--- src/rtl/axi_ddr_pkg.sv ---
// Shared AXI constants, size helper and write-master state encoding for the
// BRAM<->DDR transfer blocks.
package axi_ddr_pkg;

   localparam logic [1:0] BURST_INCR   = 2'b01;
   localparam logic [3:0] CACHE_NORMAL = 4'b0011;
   localparam logic [1:0] RESP_OKAY    = 2'b00;

   typedef enum logic [2:0] {
      ST_IDLE,
      ST_AW,
      ST_W,
      ST_B,
      ST_DONE
   } wr_state_e;

   // AxSIZE encoding for a bus of nbytes bytes (log2)
   function automatic logic [2:0] axi_size(input int unsigned nbytes);
      logic [2:0] sz;
      sz = 3'd0;
      for (int i = 0; i < 8; i++) begin
         if (nbytes == (32'd1 << i)) sz = 3'(i);
      end
      return sz;
   endfunction

endpackage

--- src/rtl/bram_axi_ddr_write_if.sv ---
// AXI4 write-channel bundle (AW/W/B) between the write master and DDR slave.
interface bram_axi_ddr_write_if #(
   parameter int DDR_DW          = 64,
   parameter int DDR_ADDR_WIDTH  = 29,
   parameter int BURST_LEN_WIDTH = 8
);
   logic [3:0]                 awid;
   logic [DDR_ADDR_WIDTH-1:0]  awaddr;
   logic [BURST_LEN_WIDTH-1:0] awlen;
   logic [2:0]                 awsize;
   logic [1:0]                 awburst;
   logic                       awlock;
   logic [3:0]                 awcache;
   logic [2:0]                 awprot;
   logic [3:0]                 awqos;
   logic                       awvalid;
   logic                       awready;
   logic [DDR_DW-1:0]          wdata;
   logic [DDR_DW/8-1:0]        wstrb;
   logic                       wlast;
   logic                       wvalid;
   logic                       wready;
   logic [3:0]                 bid;
   logic [1:0]                 bresp;
   logic                       bvalid;
   logic                       bready;

   modport master (
      output awid, awaddr, awlen, awsize, awburst, awlock, awcache, awprot, awqos, awvalid,
      output wdata, wstrb, wlast, wvalid, bready,
      input  awready, wready, bid, bresp, bvalid
   );

   modport slave (
      input  awid, awaddr, awlen, awsize, awburst, awlock, awcache, awprot, awqos, awvalid,
      input  wdata, wstrb, wlast, wvalid, bready,
      output awready, wready, bid, bresp, bvalid
   );
endinterface

--- src/rtl/pp_skid_fifo2.sv ---
// Two-entry FIFO used to absorb the one-cycle BRAM read latency so a
// streaming consumer sees back-to-back data.
module pp_skid_fifo2 #(
   parameter int WIDTH = 64
) (
   input  logic             clk,
   input  logic             rst_n,
   input  logic             push,
   input  logic [WIDTH-1:0] push_data,
   input  logic             pop,
   output logic [WIDTH-1:0] pop_data,
   output logic [1:0]       count,
   output logic             full,
   output logic             empty
);
   logic [WIDTH-1:0] mem_q [2];
   logic [WIDTH-1:0] mem_d [2];
   logic             rd_ptr_q, rd_ptr_d;
   logic             wr_ptr_q, wr_ptr_d;
   logic [1:0]       count_q, count_d;
   logic             push_ok, pop_ok;

   assign full     = (count_q == 2'd2);
   assign empty    = (count_q == 2'd0);
   assign count    = count_q;
   assign pop_data = mem_q[rd_ptr_q];

   // a push into a full FIFO is only legal when the head leaves the same cycle
   assign pop_ok  = pop && !empty;
   assign push_ok = push && (!full || pop_ok);

   always_comb begin
      mem_d    = mem_q;
      rd_ptr_d = rd_ptr_q;
      wr_ptr_d = wr_ptr_q;
      count_d  = count_q;
      if (push_ok) begin
         mem_d[wr_ptr_q] = push_data;
         wr_ptr_d        = ~wr_ptr_q;
      end
      if (pop_ok) rd_ptr_d = ~rd_ptr_q;
      case ({push_ok, pop_ok})
         2'b10:   count_d = count_q + 2'd1;
         2'b01:   count_d = count_q - 2'd1;
         default: count_d = count_q;
      endcase
   end

   always_ff @(posedge clk or negedge rst_n) begin
      if (!rst_n) begin
         mem_q[0] <= '0;
         mem_q[1] <= '0;
         rd_ptr_q <= 1'b0;
         wr_ptr_q <= 1'b0;
         count_q  <= 2'd0;
      end else begin
         mem_q    <= mem_d;
         rd_ptr_q <= rd_ptr_d;
         wr_ptr_q <= wr_ptr_d;
         count_q  <= count_d;
      end
   end
endmodule

--- src/rtl/bram_axi_ddr_write.sv ---
// AXI4 write master: streams wr_num_burst INCR bursts of BRAM words into DDR,
// one burst at a time, with BRAM prefetch through a 2-entry skid buffer.
//
//   state | meaning
//   IDLE  | wr_ready=1, waiting for wr_start
//   AW    | address phase of current burst, prefetch allowed
//   W     | data beats streaming from the skid buffer
//   B     | waiting for write response
//   DONE  | one-cycle wr_done/wr_err report
module bram_axi_ddr_write
   import axi_ddr_pkg::*;
#(
   parameter int DDR_DW          = 64,
   parameter int DDR_ADDR_WIDTH  = 29,
   parameter int BURST_LEN_WIDTH = 8,
   parameter int NUM_BURST_WIDTH = 8,
   parameter int BRAM_ADDR_WIDTH = 10
) (
   input  logic                       clk,
   input  logic                       rst_n,
   input  logic                       wr_start,
   input  logic [BURST_LEN_WIDTH-1:0] wr_burst_len,
   input  logic [NUM_BURST_WIDTH-1:0] wr_num_burst,
   input  logic [DDR_ADDR_WIDTH-1:0]  wr_start_addr,
   input  logic [BRAM_ADDR_WIDTH-1:0] wr_start_bram_addr,
   output logic                       wr_ready,
   output logic                       wr_done,
   output logic                       wr_err,
   output logic                       bram_r_en,
   output logic [BRAM_ADDR_WIDTH-1:0] bram_r_addr,
   input  logic [DDR_DW-1:0]          bram_rdata,
   bram_axi_ddr_write_if.master       m_axi
);
   localparam logic [2:0] AW_SIZE = axi_size(DDR_DW / 8);
   localparam int         BLW1    = BURST_LEN_WIDTH + 1;

   wr_state_e                  state_q, state_d;
   logic [DDR_ADDR_WIDTH-1:0]  awaddr_q, awaddr_d;
   logic [BURST_LEN_WIDTH-1:0] awlen_q, awlen_d;
   logic [NUM_BURST_WIDTH-1:0] bursts_q, bursts_d;
   logic [BRAM_ADDR_WIDTH-1:0] bram_addr_q, bram_addr_d;
   logic [BLW1-1:0]            fetch_cnt_q, fetch_cnt_d;
   logic [BLW1-1:0]            beat_cnt_q, beat_cnt_d;
   logic                       rd_inflight_q, rd_inflight_d;
   logic                       err_q, err_d;

   logic [BLW1-1:0]            burst_beats;
   logic [DDR_ADDR_WIDTH-1:0]  burst_bytes;
   logic [1:0]                 fifo_count;
   logic                       fifo_empty;
   logic                       fifo_full_unused;
   logic [DDR_DW-1:0]          fifo_head;
   logic [1:0]                 occ;
   logic [1:0]                 occ_limit;
   logic                       fetch;
   logic                       wvalid;
   logic                       w_hs;
   logic                       last_beat;
   logic                       unused_bid;

   assign burst_beats = {1'b0, awlen_q} + BLW1'(1);
   assign burst_bytes = DDR_ADDR_WIDTH'(burst_beats) << AW_SIZE;

   assign wvalid    = (state_q == ST_W) && !fifo_empty;
   assign w_hs      = wvalid && m_axi.wready;
   assign last_beat = (beat_cnt_q == {1'b0, awlen_q});

   // counting this cycle's pop as free space keeps the stream bubble-free
   assign occ       = fifo_count + {1'b0, rd_inflight_q};
   assign occ_limit = 2'd2 + {1'b0, w_hs};
   assign fetch     = ((state_q == ST_AW) || (state_q == ST_W)) &&
                      (fetch_cnt_q < burst_beats) && (occ < occ_limit);

   pp_skid_fifo2 #(.WIDTH(DDR_DW)) u_skid (
      .clk       (clk),
      .rst_n     (rst_n),
      .push      (rd_inflight_q),
      .push_data (bram_rdata),
      .pop       (w_hs),
      .pop_data  (fifo_head),
      .count     (fifo_count),
      .full      (fifo_full_unused),
      .empty     (fifo_empty)
   );

   always_comb begin
      state_d       = state_q;
      awaddr_d      = awaddr_q;
      awlen_d       = awlen_q;
      bursts_d      = bursts_q;
      bram_addr_d   = bram_addr_q;
      fetch_cnt_d   = fetch_cnt_q;
      beat_cnt_d    = beat_cnt_q;
      err_d         = err_q;
      rd_inflight_d = fetch;

      if (fetch) begin
         bram_addr_d = bram_addr_q + BRAM_ADDR_WIDTH'(1);
         fetch_cnt_d = fetch_cnt_q + BLW1'(1);
      end

      case (state_q)
         ST_IDLE: begin
            if (wr_start) begin
               awaddr_d    = wr_start_addr;
               awlen_d     = wr_burst_len;
               bursts_d    = (wr_num_burst == '0) ? NUM_BURST_WIDTH'(1) : wr_num_burst;
               bram_addr_d = wr_start_bram_addr;
               fetch_cnt_d = '0;
               beat_cnt_d  = '0;
               err_d       = 1'b0;
               state_d     = ST_AW;
            end
         end
         ST_AW: begin
            if (m_axi.awready) state_d = ST_W;
         end
         ST_W: begin
            if (w_hs) begin
               if (last_beat) begin
                  beat_cnt_d = '0;
                  state_d    = ST_B;
               end else begin
                  beat_cnt_d = beat_cnt_q + BLW1'(1);
               end
            end
         end
         ST_B: begin
            if (m_axi.bvalid) begin
               err_d = err_q | (m_axi.bresp != RESP_OKAY);
               if (bursts_q > NUM_BURST_WIDTH'(1)) begin
                  bursts_d    = bursts_q - NUM_BURST_WIDTH'(1);
                  awaddr_d    = awaddr_q + burst_bytes;
                  fetch_cnt_d = '0;
                  state_d     = ST_AW;
               end else begin
                  state_d = ST_DONE;
               end
            end
         end
         ST_DONE: state_d = ST_IDLE;
         default: state_d = ST_IDLE;
      endcase
   end

   always_ff @(posedge clk or negedge rst_n) begin
      if (!rst_n) begin
         state_q       <= ST_IDLE;
         awaddr_q      <= '0;
         awlen_q       <= '0;
         bursts_q      <= '0;
         bram_addr_q   <= '0;
         fetch_cnt_q   <= '0;
         beat_cnt_q    <= '0;
         rd_inflight_q <= 1'b0;
         err_q         <= 1'b0;
      end else begin
         state_q       <= state_d;
         awaddr_q      <= awaddr_d;
         awlen_q       <= awlen_d;
         bursts_q      <= bursts_d;
         bram_addr_q   <= bram_addr_d;
         fetch_cnt_q   <= fetch_cnt_d;
         beat_cnt_q    <= beat_cnt_d;
         rd_inflight_q <= rd_inflight_d;
         err_q         <= err_d;
      end
   end

   assign wr_ready    = (state_q == ST_IDLE);
   assign wr_done     = (state_q == ST_DONE);
   assign wr_err      = (state_q == ST_DONE) && err_q;
   assign bram_r_en   = fetch;
   assign bram_r_addr = bram_addr_q;

   assign m_axi.awid    = 4'd0;
   assign m_axi.awaddr  = awaddr_q;
   assign m_axi.awlen   = awlen_q;
   assign m_axi.awsize  = AW_SIZE;
   assign m_axi.awburst = BURST_INCR;
   assign m_axi.awlock  = 1'b0;
   assign m_axi.awcache = CACHE_NORMAL;
   assign m_axi.awprot  = 3'd0;
   assign m_axi.awqos   = 4'd0;
   assign m_axi.awvalid = (state_q == ST_AW);
   assign m_axi.wdata   = fifo_head;
   assign m_axi.wstrb   = '1;
   assign m_axi.wlast   = wvalid && last_beat;
   assign m_axi.wvalid  = wvalid;
   assign m_axi.bready  = (state_q == ST_B);

   assign unused_bid = ^m_axi.bid;
endmodule

--- src/flat_wrapper.sv ---
// flat-port wrapper written by rule: the top's interface ports become plain ports
module bram_axi_ddr_write_flat import axi_ddr_pkg::*;
#(
   parameter int DDR_DW          = 64,
   parameter int DDR_ADDR_WIDTH  = 29,
   parameter int BURST_LEN_WIDTH = 8,
   parameter int NUM_BURST_WIDTH = 8,
   parameter int BRAM_ADDR_WIDTH = 10
)
  (clk, rst_n, wr_start, wr_burst_len, wr_num_burst, wr_start_addr, wr_start_bram_addr, wr_ready, wr_done, wr_err, bram_r_en, bram_r_addr, bram_rdata, m_axi_awid, m_axi_awaddr, m_axi_awlen, m_axi_awsize, m_axi_awburst, m_axi_awlock, m_axi_awcache, m_axi_awprot, m_axi_awqos, m_axi_awvalid, m_axi_wdata, m_axi_wstrb, m_axi_wlast, m_axi_wvalid, m_axi_bready, m_axi_awready, m_axi_wready, m_axi_bid, m_axi_bresp, m_axi_bvalid);
  bram_axi_ddr_write_if #(.DDR_DW(DDR_DW), .DDR_ADDR_WIDTH(DDR_ADDR_WIDTH), .BURST_LEN_WIDTH(BURST_LEN_WIDTH)) m_axi_i ();
  input  logic clk;
  input  logic rst_n;
  input  logic wr_start;
  input  logic [BURST_LEN_WIDTH-1:0] wr_burst_len;
  input  logic [NUM_BURST_WIDTH-1:0] wr_num_burst;
  input  logic [DDR_ADDR_WIDTH-1:0] wr_start_addr;
  input  logic [BRAM_ADDR_WIDTH-1:0] wr_start_bram_addr;
  output logic wr_ready;
  output logic wr_done;
  output logic wr_err;
  output logic bram_r_en;
  output logic [BRAM_ADDR_WIDTH-1:0] bram_r_addr;
  input  logic [DDR_DW-1:0] bram_rdata;
  output wire logic [$bits(m_axi_i.awid)-1:0] m_axi_awid;
  output wire logic [$bits(m_axi_i.awaddr)-1:0] m_axi_awaddr;
  output wire logic [$bits(m_axi_i.awlen)-1:0] m_axi_awlen;
  output wire logic [$bits(m_axi_i.awsize)-1:0] m_axi_awsize;
  output wire logic [$bits(m_axi_i.awburst)-1:0] m_axi_awburst;
  output wire logic [$bits(m_axi_i.awlock)-1:0] m_axi_awlock;
  output wire logic [$bits(m_axi_i.awcache)-1:0] m_axi_awcache;
  output wire logic [$bits(m_axi_i.awprot)-1:0] m_axi_awprot;
  output wire logic [$bits(m_axi_i.awqos)-1:0] m_axi_awqos;
  output wire logic [$bits(m_axi_i.awvalid)-1:0] m_axi_awvalid;
  output wire logic [$bits(m_axi_i.wdata)-1:0] m_axi_wdata;
  output wire logic [$bits(m_axi_i.wstrb)-1:0] m_axi_wstrb;
  output wire logic [$bits(m_axi_i.wlast)-1:0] m_axi_wlast;
  output wire logic [$bits(m_axi_i.wvalid)-1:0] m_axi_wvalid;
  output wire logic [$bits(m_axi_i.bready)-1:0] m_axi_bready;
  input wire logic [$bits(m_axi_i.awready)-1:0] m_axi_awready;
  input wire logic [$bits(m_axi_i.wready)-1:0] m_axi_wready;
  input wire logic [$bits(m_axi_i.bid)-1:0] m_axi_bid;
  input wire logic [$bits(m_axi_i.bresp)-1:0] m_axi_bresp;
  input wire logic [$bits(m_axi_i.bvalid)-1:0] m_axi_bvalid;
  assign m_axi_awid = m_axi_i.awid;
  assign m_axi_awaddr = m_axi_i.awaddr;
  assign m_axi_awlen = m_axi_i.awlen;
  assign m_axi_awsize = m_axi_i.awsize;
  assign m_axi_awburst = m_axi_i.awburst;
  assign m_axi_awlock = m_axi_i.awlock;
  assign m_axi_awcache = m_axi_i.awcache;
  assign m_axi_awprot = m_axi_i.awprot;
  assign m_axi_awqos = m_axi_i.awqos;
  assign m_axi_awvalid = m_axi_i.awvalid;
  assign m_axi_wdata = m_axi_i.wdata;
  assign m_axi_wstrb = m_axi_i.wstrb;
  assign m_axi_wlast = m_axi_i.wlast;
  assign m_axi_wvalid = m_axi_i.wvalid;
  assign m_axi_bready = m_axi_i.bready;
  assign m_axi_i.awready = m_axi_awready;
  assign m_axi_i.wready = m_axi_wready;
  assign m_axi_i.bid = m_axi_bid;
  assign m_axi_i.bresp = m_axi_bresp;
  assign m_axi_i.bvalid = m_axi_bvalid;
  bram_axi_ddr_write #(.DDR_DW(DDR_DW), .DDR_ADDR_WIDTH(DDR_ADDR_WIDTH), .BURST_LEN_WIDTH(BURST_LEN_WIDTH), .NUM_BURST_WIDTH(NUM_BURST_WIDTH), .BRAM_ADDR_WIDTH(BRAM_ADDR_WIDTH)) u_core (.clk(clk), .rst_n(rst_n), .wr_start(wr_start), .wr_burst_len(wr_burst_len), .wr_num_burst(wr_num_burst), .wr_start_addr(wr_start_addr), .wr_start_bram_addr(wr_start_bram_addr), .wr_ready(wr_ready), .wr_done(wr_done), .wr_err(wr_err), .bram_r_en(bram_r_en), .bram_r_addr(bram_r_addr), .bram_rdata(bram_rdata), .m_axi(m_axi_i));
endmodule
--- config.mk ---
export PLATFORM = asap7
export DESIGN_NAME = bram_axi_ddr_write_flat
export DESIGN_NICKNAME = d
export VERILOG_FILES = /design/src/rtl/axi_ddr_pkg.sv /design/src/rtl/bram_axi_ddr_write_if.sv /design/src/rtl/pp_skid_fifo2.sv /design/src/rtl/bram_axi_ddr_write.sv /design/src/flat_wrapper.sv
export SDC_FILE = /design/constraint.sdc
export NUM_CORES = 1
export LEC_CHECK = 0
export BUFFER_PORTS_ARGS = -buffer_cell BUFx2_ASAP7_75t_R
export CELL_PAD_IN_SITES_DETAIL_PLACEMENT = 1
export CELL_PAD_IN_SITES_GLOBAL_PLACEMENT = 2
export CORE_MARGIN = 1.2
export CORE_UTILIZATION = 34
export CORNER = WC
export CTS_BUF_LIST = BUFx8_ASAP7_75t_R
export DETAILED_ROUTE_END_ITERATION = 6
export GPL_TIMING_DRIVEN = 1
export PLACE_DENSITY_LB_ADDON = 0.25
export SYNTH_ARGS = -nofsm -noshare
export SYNTH_HDL_FRONTEND = slang
export SYNTH_SLANG_ARGS = --single-unit
--- constraint.sdc ---
# times in ps, capacitances in fF
create_clock -name clk -period 870 [get_ports clk]
set_clock_uncertainty 20 [all_clocks]
set_input_delay 130.5 -clock clk [delete_from_list [all_inputs] [get_ports clk]]
set_output_delay 130.5 -clock clk [all_outputs]
set_load 0.5 [all_outputs]
# --- Word level (Yosys, flattened, before mapping) ---
# Index checks and enable logic that the tools add are counted.
totals:
  register_bits: 210
  latch_bits: 0
  ram_bits: 0
  rom_bits: 0
  output_inout_bits: 148
  word_cells: 112
  memories: 0
op_classes:
  addsub: 10
  n_mul: 0
  div_mod_pow: 0
  order_cmp: 6
  n_eq_ne: 14
  shifts: 0
  muxes: 38
  bitwise_logic: 5
  reduce_logical: 25
ops:
  columns: ["cell", "n"]
  rows:
  - ["$mux 64", 4]
  - ["$bwmux 128", 1]
  - ["$mux 29", 3]
  - ["$demux 64 s1", 1]
  - ["$mux 9", 7]
  - ["$pmux 29 s2", 1]
  - ["$pmux 9 s2", 2]
  - ["$mux 8", 4]
  - ["$mux 10", 3]
  - ["$add 29x12->29", 1]
  - ["$add 9x1->9 const B", 2]
  - ["$mux 3", 6]
  - ["$pmux 8 s2", 1]
  - ["$pmux 3 s4", 1]
  - ["$add 10x1->10 const B", 1]
  - ["$add 8x1->9 const B", 1]
  - ["$eq 9x8->1", 1]
  - ["$logic_and 1x1->1", 9]
  - ["$lt 9x9->1", 1]
  - ["$gt 8x1->1 const B", 1]
  - ["$logic_not 8->1", 1]
  - ["$ne 2x1->1 const B", 4]
  - ["$reduce_bool 2->1", 4]
  - ["$sub 8x1->8 const B", 1]
  - ["other kinds (27)", 37]

# --- Logic depth before layout (Yosys ltp) ---
# Gate-level depths: netlist of run 1.
logic_depth:
  depth_word: 11
  mapped_depth: 14
  ltp_nobuf: 12

# --- Modules after synthesis ---
# A second synthesis of run 1 with hierarchy kept.
hier_totals:
  hier_cells: 1302
  area_unflattened_um2: 182.892
by_module_without_submodules:
  columns: ["module", "n_inst", "cells_per_inst", "area_each_um2"]
  rows:
  - ["pp_skid_fifo2", 1, 632, 97.117]
  - ["bram_axi_ddr_write", 1, 670, 85.774]

# --- Worst setup path after synthesis of run 1 ---
# OpenSTA, ideal clock, no wires.
synth_timing:
  kind: "flip-flop to flip-flop"
  startpoint: "register u_core.awlen_q[1], in the netlist u_core.m_axi.awlen[1]"
  endpoint: "register u_core.awaddr_q[22], in the netlist u_core.m_axi.awaddr[22]"
  arrival_time_ps: 813.1
  required_time_ps: 839.2
  setup_slack_ps: 26.1
  path_stages_with_launch: 14
  path_buffers: 2
  synth_period_minus_slack_ps: 843.9
  path_cell_list: "DFFASRHQNx1 -> BUFx3 -> XNOR2x2 -> FAx1 -> FAx1 -> OA21x2 -> AO22x1 -> AO32x1 -> OR4x1 -> OA211x2 -> BUFx6f -> OR3x2 -> OR5x1 -> AND3x2"
synth_between:
  elab_chain_len: 5
synth_lines:
  columns: ["item", "line", "text"]
  rows:
  - ["start, declared", "bram_axi_ddr_write.sv:39", "logic [BURST_LEN_WIDTH-1:0] awlen_q, awlen_d;"]
  - ["start signal, assigned", "bram_axi_ddr_write.sv:160", "awlen_q <= awlen_d;"]
  - ["$add 8x1->9", "bram_axi_ddr_write.sv:61", "assign burst_beats = {1'b0, awlen_q} + BLW1'(1);"]
  - ["$add 29x12->29", "bram_axi_ddr_write.sv:133", "awaddr_d = awaddr_q + burst_bytes;"]
  - ["$mux 29", "bram_axi_ddr_write.sv:131", "if (bursts_q > NUM_BURST_WIDTH'(1)) begin"]
  - ["$mux 29", "bram_axi_ddr_write.sv:129", "if (m_axi.bvalid) begin"]
  - ["$pmux 29 s2", "bram_axi_ddr_write.sv:102", "case (state_q)"]
  - ["end signal, assigned", "bram_axi_ddr_write.sv:159", "awaddr_q <= awaddr_d;"]
  - ["end, declared", "bram_axi_ddr_write.sv:38", "logic [DDR_ADDR_WIDTH-1:0] awaddr_q, awaddr_d;"]
# No other way between the ends. The select of a mux whose other input is x is not followed.
# A chain may end at the register's enable or synchronous reset.

# --- Worst setup path after layout of run 1 ---
layout_timing:
  startpoint: "register u_core.awlen_q[0], in the netlist u_core.m_axi.awlen[0]"
  endpoint: "output port bram_r_en"
layout_between:
  elab_chain_len: 4
layout_lines:
  columns: ["item", "line", "text"]
  rows:
  - ["$add 8x1->9", "bram_axi_ddr_write.sv:61", null]
  - ["$lt 9x9->1", "bram_axi_ddr_write.sv:72", "(fetch_cnt_q < burst_beats) && (occ < occ_limit);"]
  - ["$logic_and 1x1->1", "bram_axi_ddr_write.sv:71", "assign fetch = ((state_q == ST_AW) || (state_q == ST_W)) &&"]
  - ["$logic_and 1x1->1", "bram_axi_ddr_write.sv:72", null]
  - ["end, declared", "flat_wrapper.sv:22", "output logic bram_r_en;"]
# No other way between the ends.

==> results.txt, run 1 <==
----------------------------------------------------
[Synth]
  Commonest cells in the synthesized netlist ... DFFASRHQNx1_ASAP7_75t_R, AO21x1_ASAP7_75t_R, INVx1_ASAP7_75t_R, BUFx2_ASAP7_75t_R, OA21x2_ASAP7_75t_R
  Fraction of the mapped netlist area in compound gates ... 22.0%
  Xor/xnor share of the synthesized area ... approximately 2.7%
  Basic-gate share of the synthesized area counting and, or, nand and nor cells ... 22.6%
  Yosys warnings ... 1
  Library cells used by synthesis ... 44
  Area share of the largest cell type after synthesis ... 43.5%
  Largest family of logic cells by synthesized area ... simple AND/OR/NAND/NOR gates
  Async set or reset register ratio after synthesis ... 100%
  Dominant cell type by area after synthesis ... DFFASRHQNx1_ASAP7_75t_R
  Most common flop cell mapped by yosys ... DFFASRHQNx1_ASAP7_75t_R
  Per-instance average area after synthesis ... about 0.13 um^2
  #FFs+latches synth ... 210
  Netlist area before placement ... 183 um^2
  Sequential-to-total area share from yosys stat ... 43.5%
  Post-synthesis share of cell area spent on full adders, half adders and majority gates ... less than 1%
  Most numerous cell in the Yosys netlist ... DFFASRHQNx1_ASAP7_75t_R
  Number of standard cells after synthesis ... 1367
  Main area contributors after synthesis ... DFFASRHQNx1_ASAP7_75t_R, AO21x1_ASAP7_75t_R, OA21x2_ASAP7_75t_R

[Layout]
  Fill cells ... 3406
  Synth-to-layout area growth ... 18.5%
  Storage cell area ... ~80 um^2
  Layout Utilization ... between 40% and 50%
  Post-layout net count ... approximately 1900
  Total inserted antenna cells ... 0
  Fraction of final layout cells sized beyond drive strength 1 ... 32.8%
  Multi-input gate area in the final layout ... 87.5 um^2
  Fin cells ... 1970

[Route]
  DRC violation total after the first TritonRoute iteration ... approximately 290
  DRC violation count after routing ... 0
  Number of detailed-route iterations in the first pass ... 4
  Final antenna-violating net count ... 0
  Routed Wire Length ... between 4000 and 5000 um
  Via count ... roughly 14000
  Avg Vias per Cell ... ~7
  Routed length per placed instance ... 2.38 um

[Timing]
  Unrepaired setup endpoints after global routing ... false
  Hold Violations, Final ... 0
  Max_slew headroom ... 16.4%
  Max frequency ... between 1000 and 1500 MHz
  Final critical delay including setup and external delays ... 840 ps
  Final worst path period share ... a little over nine tenths
  WHS ... 21.4 ps
  Total of endpoints with negative setup slack in the final report ... 0
  Summed negative setup slack over all endpoints ... 0 ps
  Max-slew violation count ... 0
  Actual slew at the worst max-slew pin ... between 200 and 300 ps

[Clock tree]
  Clock tree root driver cell ... BUFx8_ASAP7_75t_R
  Buffer levels on the longest clock path ... 3
  Total number of H-tree levels ... 1
  Clock transition at the registers of the reported paths ... 23 ps
  Total number of clock tree sinks ... 210
  TritonCTS buffer count ... 29
  Clock Latency Late Sink ... 122 ps
  TritonCTS clock tree ... done

[Setup path]
  CP startpoint kind ... register
  Maximum fanout count along the critical path ... 9
  Critical path buffer and inverter count ... 2
  Worst path cell trace ... BUFx2 > OR5x2 > OR2x2 > MAJx2 > AO32x1 > AOI21x1 > AND3x2 > BUFx2
  Slowest cell delay on critical path ... 115 ps
  Element type at the critical path end ... primary output
  Cell family with most CP delay ... simple AND/OR/NAND/NOR gates
  Data required, critical path ... 720 ps
  Critical path's slowest cell ... OR5x2_ASAP7_75t_R
  Arrival time reported for the critical path endpoint ... 689 ps
  Type of the worst setup path ... register to primary output
  Cell repeated most along the worst path ... BUFx2_ASAP7_75t_R

[Status]
  Result of the run ... complete, no violations

[Power]
  Power per cell area ... between 6000 and 7000 mW/mm^2
  Static power due to leakage ... 2010 nW
  Tot Pwr ... approximately 1.5 mW
  VDD IR-drop max ... 1.60 mV

[Placed design]
  # port buffers ... between 200 and 250
  DP Wirelength ... 3330 um
  Routability Congestion ... 0.553
  Placed cell count ... 1916

[Hold path]
  Type of the most critical hold path ... input pin to register

[Die]
  Initial standard-cell utilization of the core ... between 30% and 40%
  Placeable core region ... 530 um^2
  Area of the die ... approximately 660 um^2
  Horizontal extent of the die ... 25.6 um
  Top Ports ... roughly 280
  Row Count ... 85
  Floorplan die height ... 25.6 um

[GRT]
  Overall fraction of global-route tracks in use ... around 8.4%
  Number of global-route vias before repair ... 13000
  Grt total ovfl ... 0
  Global-route wire length before repair ... 7130 um
  Maximum number of pins on one net before global-route repair ... 87

[Job]
  Reported max-cap violation count ... 0

----------------------------------------------------
[cell usage in the layout, fill, tap and decap left out, drive strengths merged, types with 3 or more instances in the layout]
| cell | instances |
|---|---|
| AOI22 | 14 |
| OR2 | 20 |
| NAND3 | 3 |
| INV | 155 |
| NOR2 | 84 |
| AND2 | 91 |
| OR4 | 21 |
| AND4 | 9 |
| MAJ | 4 |
| NAND2 | 96 |
| AO32 | 6 |
| XNOR2 | 27 |
| OA21 | 102 |
| OR3 | 64 |
| XOR2 | 4 |
| NOR3 | 6 |
| OR5 | 10 |
| AO221 | 4 |
| AND3 | 48 |
| BUF | 310 |
| TIEHI | 223 |
| OAI22 | 6 |
| OAI21 | 32 |
| TIELO | 16 |
| AND5 | 3 |
| DFFASRHQN | 210 |
| AO22 | 5 |
| OA211 | 15 |
| AOI21 | 8 |
| AO21 | 194 |
[stage by stage]
step                      cell area (um^2)  worst slack, ps
after global placement                 209             63.7
after floorplan                        193             26.1
after global routing                   217             1.02
after CTS                              217             2.06
final                                  217             30.2
after detailed placement               209             60.9
[area by class of cell]
| class | instances | area share (%) |
|---|---|---|
| Clock buffer | 40 | 3.23 |
| Clock inverter | 13 | 0.316 |
| Inverter | 142 | 2.88 |
| Multi-Input combinational cell | 886 | 40.4 |
| Sequential cell | 210 | 36.7 |
| Tap cell | 170 | 2.29 |
| Tie cell | 239 | 4.82 |
| Timing Repair Buffer | 270 | 9.36 |
[where the power goes]
| group | leakage (nW) | switching, mW | internal, mW |
|---|---|---|---|
| registers | 488 | 0.0918 | 0.373 |
| clock network | 139 | 0.0861 | 0.123 |
| logic | 1390 | 0.377 | 0.419 |
| total | 2010 | 0.555 | 0.916 |
[repair_timing]
item / 4_1_cts / 5_1_grt
setup buffers: 0 / 0
endpoints found under the hold margin: 0 / 3
hold buffers: 0 / 1
resized for setup: 0 / 2
endpoints found under the setup margin: 0 / 1
[logic make-up after synthesis]
family	after synthesis
xor gates and xnor gates	31
other	2
buffers and inverters	269
adders and majority gates	6
DFF	210
and+or+nand+nor	455
AOI/OAI and AO/OA	394
[flip-flops by register name, indices dropped and copies added, names as in the netlist]
signal,cells
u_core.u_skid.rd_ptr_q,1
u_core.bram_r_addr,10
u_core.m_axi.awlen,8
u_core.beat_cnt_q,9
u_core.u_skid.wr_ptr_q,1
u_core.u_skid.count,2
u_core.state_q,3
u_core.fetch_cnt_q,9
u_core.u_skid.mem_q,128
u_core.bursts_q,8
u_core.err_q,1
u_core.m_axi.awaddr,29
u_core.rd_inflight_q,1
[worst paths after layout]
path	slack [ps]	startpoint	endpoint	cells past startpoint
worst max-delay path	30	u_core.m_axi.awlen[0]	bram_r_en	8
worst min-delay path	21	bram_rdata[5]	u_core.u_skid.mem_q[69]	2
worst max register to register	59	u_core.m_axi.awlen[0]	u_core.m_axi.awaddr[22]	12
worst min register to register	64	u_core.m_axi.awaddr[5]	u_core.m_axi.awaddr[5]	1
max in group asynchronous	595	rst_n	u_core.u_skid.mem_q[73]	3
min in group asynchronous	31	rst_n	u_core.u_skid.mem_q[45]	2
[layer usage]
layer  wire (um)  track usage (%)  up-vias
M1             -                -     5118
M2          1900             19.6     7812
M3          2190             16.8      665
M4           408             2.57      177
M5           180             2.01        0
M6             0                0        0
M7             0                0        -
No activity file was read; power rests on OpenSTA's default activity.
==> run 2, diff against run 1 <==
--- a/config.mk
+++ b/config.mk
@@ -14,7 +14,7 @@
 export CTS_BUF_LIST = BUFx8_ASAP7_75t_R
 export DETAILED_ROUTE_END_ITERATION = 6
 export GPL_TIMING_DRIVEN = 1
-export PLACE_DENSITY_LB_ADDON = 0.25
+export PLACE_DENSITY_LB_ADDON = 0.1
 export SYNTH_ARGS = -nofsm -noshare
 export SYNTH_HDL_FRONTEND = slang
 export SYNTH_SLANG_ARGS = --single-unit
==> results.txt, run 2 (synthesis results as in run 1) <==
----------------------------------------------------
[Clock tree]
  Clock tree root driver cell ... BUFx8_ASAP7_75t_R
  Cts-stage hold buffer count ... 0 (unchanged)
  Number of post-CTS setup repair buffers ... 0 (unchanged)
  Total number of clock tree sinks ... 210 (unchanged)
  Buffer levels on the longest clock path ... 3 (unchanged)
  TritonCTS buffer count ... 29 (unchanged)
  TritonCTS clock tree ... done
  Total number of H-tree levels ... 1 (unchanged)
  Clock Latency Late Sink ... 121 ps (about the same)
  Clock transition at the registers of the reported paths ... 22 ps (-2 ps)

[Timing]
  Max_slew headroom ... 19.7% (+3.3 points)
  Max frequency ... 1190 MHz (-0.28%)
  Total of endpoints with negative setup slack in the final report ... 0 (unchanged)
  Final critical delay including setup and external delays ... 842 ps (+2.39 ps)
  Final worst path period share ... 96.8% (+0.27 points)
  Hold Violations, Final ... 2 (+2)
  Actual slew at the worst max-slew pin ... 257 ps (-10.6 ps)
  Final worst slack ... 27.8 ps (-2.39 ps)
  WHS ... -1.69 ps (-23.0 ps)
  Summed negative setup slack over all endpoints ... 0 ps (unchanged)
  Unrepaired setup endpoints after global routing ... false
  Max-slew violation count ... 0 (unchanged)

[Setup path]
  Arrival time reported for the critical path endpoint ... 692 ps (+2 ps)
  Data required, critical path ... 720 ps (about the same)
  Slack of the worst reg-to-reg path ... 54 ps (-6 ps)
  Type of the worst setup path ... register to primary output
  Endpoint of the worst-slack reg-to-reg timing path ... u_core.m_axi.awaddr[22]
  Maximum fanout count along the critical path ... 9 (unchanged)
  Element type at the critical path end ... primary output
  CP startpoint kind ... register
  Reg2Reg Launch Point ... u_core.m_axi.awlen[0]
  Length in cells of the worst reg-to-reg path ... 12 (unchanged)

[Die]
  Initial standard-cell utilization of the core ... 34.5% (unchanged)
  Top Ports ... 279 (unchanged)
  Area of the die ... 655 um^2 (unchanged)
  Row Count ... 85 (unchanged)
  Floorplan die height ... 25.6 um (unchanged)
  Horizontal extent of the die ... 25.6 um (unchanged)
  Placeable core region ... 530 um^2 (unchanged)

[Route]
  DRC violation count after routing ... 0 (unchanged)
  Routed length per placed instance ... 2.42 um (+1.6%)
  Via count ... 13700 (-0.81%)
  Number of detailed-route iterations in the first pass ... 4 (unchanged)
  Final antenna-violating net count ... 0 (unchanged)
  DRC violation total after the first TritonRoute iteration ... 283 (-0.70%)
  Avg Vias per Cell ... 6.94 (-0.71%)
  Routed Wire Length ... 4760 um (+1.5%)

[Power]
  Fraction of power spent switching nets ... 37.6% (-0.042 points)
  VDD IR-drop max ... 1.44 mV (-9.9%)
  Gate power share ... 54.3% (+0.2 points)
  Power per cell area ... 6770 mW/mm^2 (-0.35%)
  Static power due to leakage ... 2010 nW (-0.46%)
  Relative contribution of the clock network to total power ... 13.9% (-0.3 points)
  Switching power summed over all nets ... 0.551 mW (-0.64%)
  Sequential power share ... 31.8% (+0.2 points)
  Cell internal power dissipation ... 0.912 mW (-0.46%)

[Status]
  Failing checks ... negative hold slack
  Result of the run ... finished with violations

[Placed design]
  DP Wirelength ... 3390 um (+1.7%)
  Worst Setup Slack post-DPL ... 61.2 ps (+0.299 ps)
  Routability Congestion ... 0.550 (-0.56%)
  # port buffers ... 245 (unchanged)

[Job]
  Reported max-cap violation count ... 0 (unchanged)

[GRT]
  Number of global-route vias before repair ... 13200 (+1.6%)
  Grt total ovfl ... 0 (unchanged)
  Global-route wire length before repair ... 7270 um (+1.9%)
  Maximum number of pins on one net before global-route repair ... 70 (-20%)
  Overall fraction of global-route tracks in use ... 8.59% (+0.21 points)

[Layout]
  Max reg flops ... 128 (unchanged)
  Most common cell after layout, fill and taps aside ... BUFx2_ASAP7_75t_R
  Post-layout net count ... 1912 (+0.052%)
  Total inserted antenna cells ... 0 (unchanged)
  Largest register by flop count ... u_core.u_skid.mem_q
  Synth-to-layout area growth ... 18.3%
  Fraction of final layout cells sized beyond drive strength 1 ... 32.7% (-0.13 points)
  Commonest cells after routing, fill and taps aside ... BUFx2_ASAP7_75t_R, TIEHIx1_ASAP7_75t_R, DFFASRHQNx1_ASAP7_75t_R

[Hold path]
  Type of the most critical hold path ... input pin to async pin

----------------------------------------------------
run 2: final cells by class:
type,instances,area (um^2)
Fill cell,3492,314
Multi-Input combinational cell,886,87.5
Clock buffer,39,6.82
Tap cell,170,4.96
Clock inverter,11,0.525
Inverter,142,6.24
Timing Repair Buffer,271,20.2
Tie cell,239,10.5
Sequential cell,210,79.6
run 2: power by group through the flow:
stage,combinational [mW],sequential [mW],clock [mW]
5_1_grt,0.849,0.474,0.217
2_1_floorplan,0.657,0.444,0
6_report,0.796,0.466,0.204
3_5_place_dp,0.804,0.470,0
4_1_cts,0.807,0.467,0.209
3_3_place_gp,0.800,0.470,0
run 2: worst max-delay path: stages, from the launching register on:
cell and delay, ps:
DFFASRHQNx1_ASAP7_75t_R 97, BUFx2_ASAP7_75t_R 58, OR5x2_ASAP7_75t_R 116, OR2x2_ASAP7_75t_R 49, MAJx2_ASAP7_75t_R 47, AO32x1_ASAP7_75t_R 57, AOI21x1_ASAP7_75t_R 39, AND3x2_ASAP7_75t_R 69
BUFx2_ASAP7_75t_R 38
run 2: metal layers:
| metal | GRT usage [%] | wire (um) | vias to the layer above |
|---|---|---|---|
| M7 | 0 | 0 | - |
| M6 | 0 | 0 | 0 |
| M3 | 17.4 | 2250 | 576 |
| M1 | - | - | 5117 |
| M5 | 2.01 | 180 | 0 |
| M4 | 2.44 | 375 | 194 |
| M2 | 20.0 | 1950 | 7774 |
run 2: how the worst max path moves through the flow:
stage	start	end	depth (start not counted)
2_1_floorplan	u_core.m_axi.awlen[1]	u_core.m_axi.awaddr[22]	13
3_3_place_gp	u_core.m_axi.awlen[0]	u_core.m_axi.awaddr[22]	12
3_5_place_dp	u_core.m_axi.awlen[0]	u_core.m_axi.awaddr[22]	12
4_1_cts	u_core.m_axi.awlen[0]	bram_r_en	8
5_1_grt	u_core.m_axi.awlen[0]	bram_r_en	8
6_report	u_core.m_axi.awlen[0]	bram_r_en	8
run 2: timing repair:
action | in CTS | in global routing
pin swaps | 0 | 0
gates resized for setup | 2 | 1
setup endpoints to repair | 1 | 1
run 2: through the flow:
stage | hold slack, ps | utilization, % | total power [mW] | area (um^2) | std cells
finish | -1.69 | 40.8 | 1.47 | 216 | 1968
global route | 2.44 | 40.8 | 1.54 | 216 | 1968
CTS | 1.04 | 40.8 | 1.48 | 216 | 1968
detailed placement | 65.0 | 39.4 | 1.27 | 209 | 1918
global placement | 64.4 | 39.4 | 1.27 | 209 | 1918
floorplan | 60.7 | - | 1.10 | 193 | 1604
==> run 3, diff against run 2 <==
--- a/config.mk
+++ b/config.mk
@@ -5,15 +5,15 @@
 export SDC_FILE = /design/constraint.sdc
 export NUM_CORES = 1
 export LEC_CHECK = 0
-export BUFFER_PORTS_ARGS = -buffer_cell BUFx2_ASAP7_75t_R
 export CELL_PAD_IN_SITES_DETAIL_PLACEMENT = 1
 export CELL_PAD_IN_SITES_GLOBAL_PLACEMENT = 2
 export CORE_MARGIN = 1.2
-export CORE_UTILIZATION = 34
+export CORE_UTILIZATION = 38
 export CORNER = WC
 export CTS_BUF_LIST = BUFx8_ASAP7_75t_R
 export DETAILED_ROUTE_END_ITERATION = 6
-export GPL_TIMING_DRIVEN = 1
+export DONT_BUFFER_PORTS = 1
+export MAX_ROUTING_LAYER = M5
 export PLACE_DENSITY_LB_ADDON = 0.1
 export SYNTH_ARGS = -nofsm -noshare
 export SYNTH_HDL_FRONTEND = slang
==> results.txt, run 3 (synthesis results as in run 1) <==
----------------------------------------------------
[Placed design]
  Worst Setup Slack post-DPL ... 60.2 ps (-0.986 ps)
  Total placed instance area ... 191 um^2 (-8.7%)
  # port buffers ... 0 (-100%)
  Routability Congestion ... 0.592 (+7.5%)
  DP Wirelength ... 3270 um (-3.7%)

[GRT]
  Number of global-route vias before repair ... 12100 (-7.8%)
  Global-route wire length before repair ... 7100 um (-2.3%)
  Overall fraction of global-route tracks in use ... 12.2% (+3.6 points)
  Grt total ovfl ... 0 (unchanged)
  Maximum number of pins on one net before global-route repair ... 211 (+200%)

[Route]
  M2 wire length ... 1840 um (-6.0%)
  Avg Vias per Cell ... 7.30 (+5.2%)
  DRC violation count after routing ... 0 (unchanged)
  DR WL M4 ... 420 um (+12%)
  Via count ... 13100 (-3.9%)
  M3 Routed Length ... 2240 um (-0.27%)
  DRC violation total after the first TritonRoute iteration ... 209 (-26%)
  Number of detailed-route iterations in the first pass ... 4 (unchanged)
  Routed length per placed instance ... 2.64 um (+9.4%)
  Final antenna-violating net count ... 0 (unchanged)
  Routed Wire Length ... 4760 um (about the same)

[Setup path]
  Critical path's slowest cell ... OR4x1_ASAP7_75t_R
  Maximum fanout count along the critical path ... 10 (+1)
  Start point of the critical path ... u_core.m_axi.awlen[0]
  Endpoint of the worst-slack reg-to-reg timing path ... u_core.m_axi.awaddr[22]
  Length in cells of the worst reg-to-reg path ... 12 (unchanged)
  Arrival time reported for the critical path endpoint ... 670 ps (-22 ps)
  Reg2Reg Launch Point ... u_core.m_axi.awlen[0]
  Slowest cell delay on critical path ... 112 ps (-3 ps)
  Depth of the critical timing path with buffers and inverters included ... 7 (-1)
  Worst path cell trace ... BUFx2 > OR4x1 > NOR2x2 > XNOR2x2 > OR2x2 > MAJx2 > AND3x1
  Data required, critical path ... 720 ps (about the same)
  Element type at the critical path end ... primary output
  Critical path buffer and inverter count ... 1 (-1)
  Type of the worst setup path ... register to primary output
  Cell family with most CP delay ... simple AND/OR/NAND/NOR gates
  CP startpoint kind ... register
  Slack of the worst reg-to-reg path ... 59 ps (+6 ps)

[Layout]
  Commonest cells after routing, fill and taps aside ... TIEHIx1_ASAP7_75t_R, DFFASRHQNx1_ASAP7_75t_R, AO21x1_ASAP7_75t_R
  Post-layout net count ... 1750 (-8.5%)
  Final instance area ... 205 um^2 (-5.3%)
  Total inserted antenna cells ... 0 (unchanged)
  Fraction of final layout cells sized beyond drive strength 1 ... 25.8% (-6.9 points)
  Max reg flops ... 128 (unchanged)
  Synth-to-layout area growth ... 12.0%
  Largest register by flop count ... u_core.u_skid.mem_q
  Most common cell after layout, fill and taps aside ... TIEHIx1_ASAP7_75t_R

[Timing]
  Max frequency ... 1220 MHz (+2.6%)
  Summed negative setup slack over all endpoints ... 0 ps (unchanged)
  Max_slew headroom ... 22.4% (+2.7 points)
  Actual slew at the worst max-slew pin ... 248 ps (-8.74 ps)
  Max-slew violation count ... 0 (unchanged)
  WHS ... 10.5 ps (+12.2 ps)
  Final critical delay including setup and external delays ... 821 ps (-21.6 ps)
  Unrepaired setup endpoints after global routing ... false
  Final worst slack ... 49.4 ps (+21.6 ps)
  Total of endpoints with negative setup slack in the final report ... 0 (unchanged)
  Hold Violations, Final ... 0 (-2)
  Final worst path period share ... 94.3% (-2.5 points)

[Die]
  Top Ports ... 279 (unchanged)
  Floorplan die height ... 24.3 um (-4.9%)
  Horizontal extent of the die ... 24.3 um (-4.9%)
  Placeable core region ... 472 um^2 (-11%)
  Row Count ... 80 (-5.9%)
  Initial standard-cell utilization of the core ... 38.7% (+4.2 points)
  Area of the die ... 592 um^2 (-9.6%)

[Hold path]
  Hold_sp ... wr_start_bram_addr[5]
  End of the worst hold path ... u_core.bram_r_addr[5]
  Hold Path Cell Cnt ... 2
  Type of the most critical hold path ... input pin to register

[Clock tree]
  Clock Latency Late Sink ... 120 ps (about the same)
  Clock transition at the registers of the reported paths ... 22 ps (about the same)
  Total number of clock tree sinks ... 210 (unchanged)
  TritonCTS clock tree ... done
  Buffer levels on the longest clock path ... 3 (unchanged)
  TritonCTS buffer count ... 29 (unchanged)
  Total number of H-tree levels ... 1 (unchanged)
  Clock tree root driver cell ... BUFx8_ASAP7_75t_R

[Power]
  VDD IR-drop max ... 2.74 mV (+90%)
  Power per cell area ... 6700 mW/mm^2 (-1.0%)
  Static power due to leakage ... 1860 nW (-7.4%)
  Tot Pwr ... 1.37 mW (-6.2%)

[Status]
  Result of the run ... complete, no violations

[Job]
  Reported max-cap violation count ... 0 (unchanged)

----------------------------------------------------
## run 3: changes by cell type in the layout (fill, tap and decap cells not counted), sizes merged
cell     change
CKINVDC      +1
BUF        -167
INV          +6
## run 3: cell type report
class                           instances  area (um^2)
Timing Repair Buffer                  109         9.33
Fill cell                            3077          267
Multi-Input combinational cell        886         87.5
Inverter                              142         6.24
Tie cell                              239         10.5
Clock buffer                           34         5.95
Sequential cell                       210         79.6
Tap cell                              160         4.67
Clock inverter                         18         1.18
## run 3: worst max-delay path by stage
stage	end
after global routing	bram_r_en
after floorplan	u_core.m_axi.awaddr[22]
after global placement	u_core.m_axi.awaddr[22]
final	bram_r_en
after CTS	bram_r_en
after detailed placement	u_core.m_axi.awaddr[22]
## run 3: through the flow
stage	std cells	util (%)
detailed placement	1663	40.4
floorplan	1604	-
global placement	1663	40.4
CTS	1795	43.2
global route	1798	43.4
finish	1798	43.4
## run 3: per-layer routing
layer	up-vias	GRT usage (%)	part of all wire (%)
M4	200	3.06	8.8
M5	0	2.90	5.4
M7	-	-	0
M1	4795	-	-
M2	7491	21.4	39
M3	641	18.7	47
M6	0	-	0
## run 3: repair_timing
item	4_1_cts	5_1_grt
setup buffers	0	0
hold endpoints to repair	289	24
hold buffers	80	1
## run 3: where the power goes
group          total, mW  internal [mW]  switching (mW)
clock              0.193          0.107          0.0857
combinational      0.714          0.356           0.356
sequential         0.467          0.373          0.0935
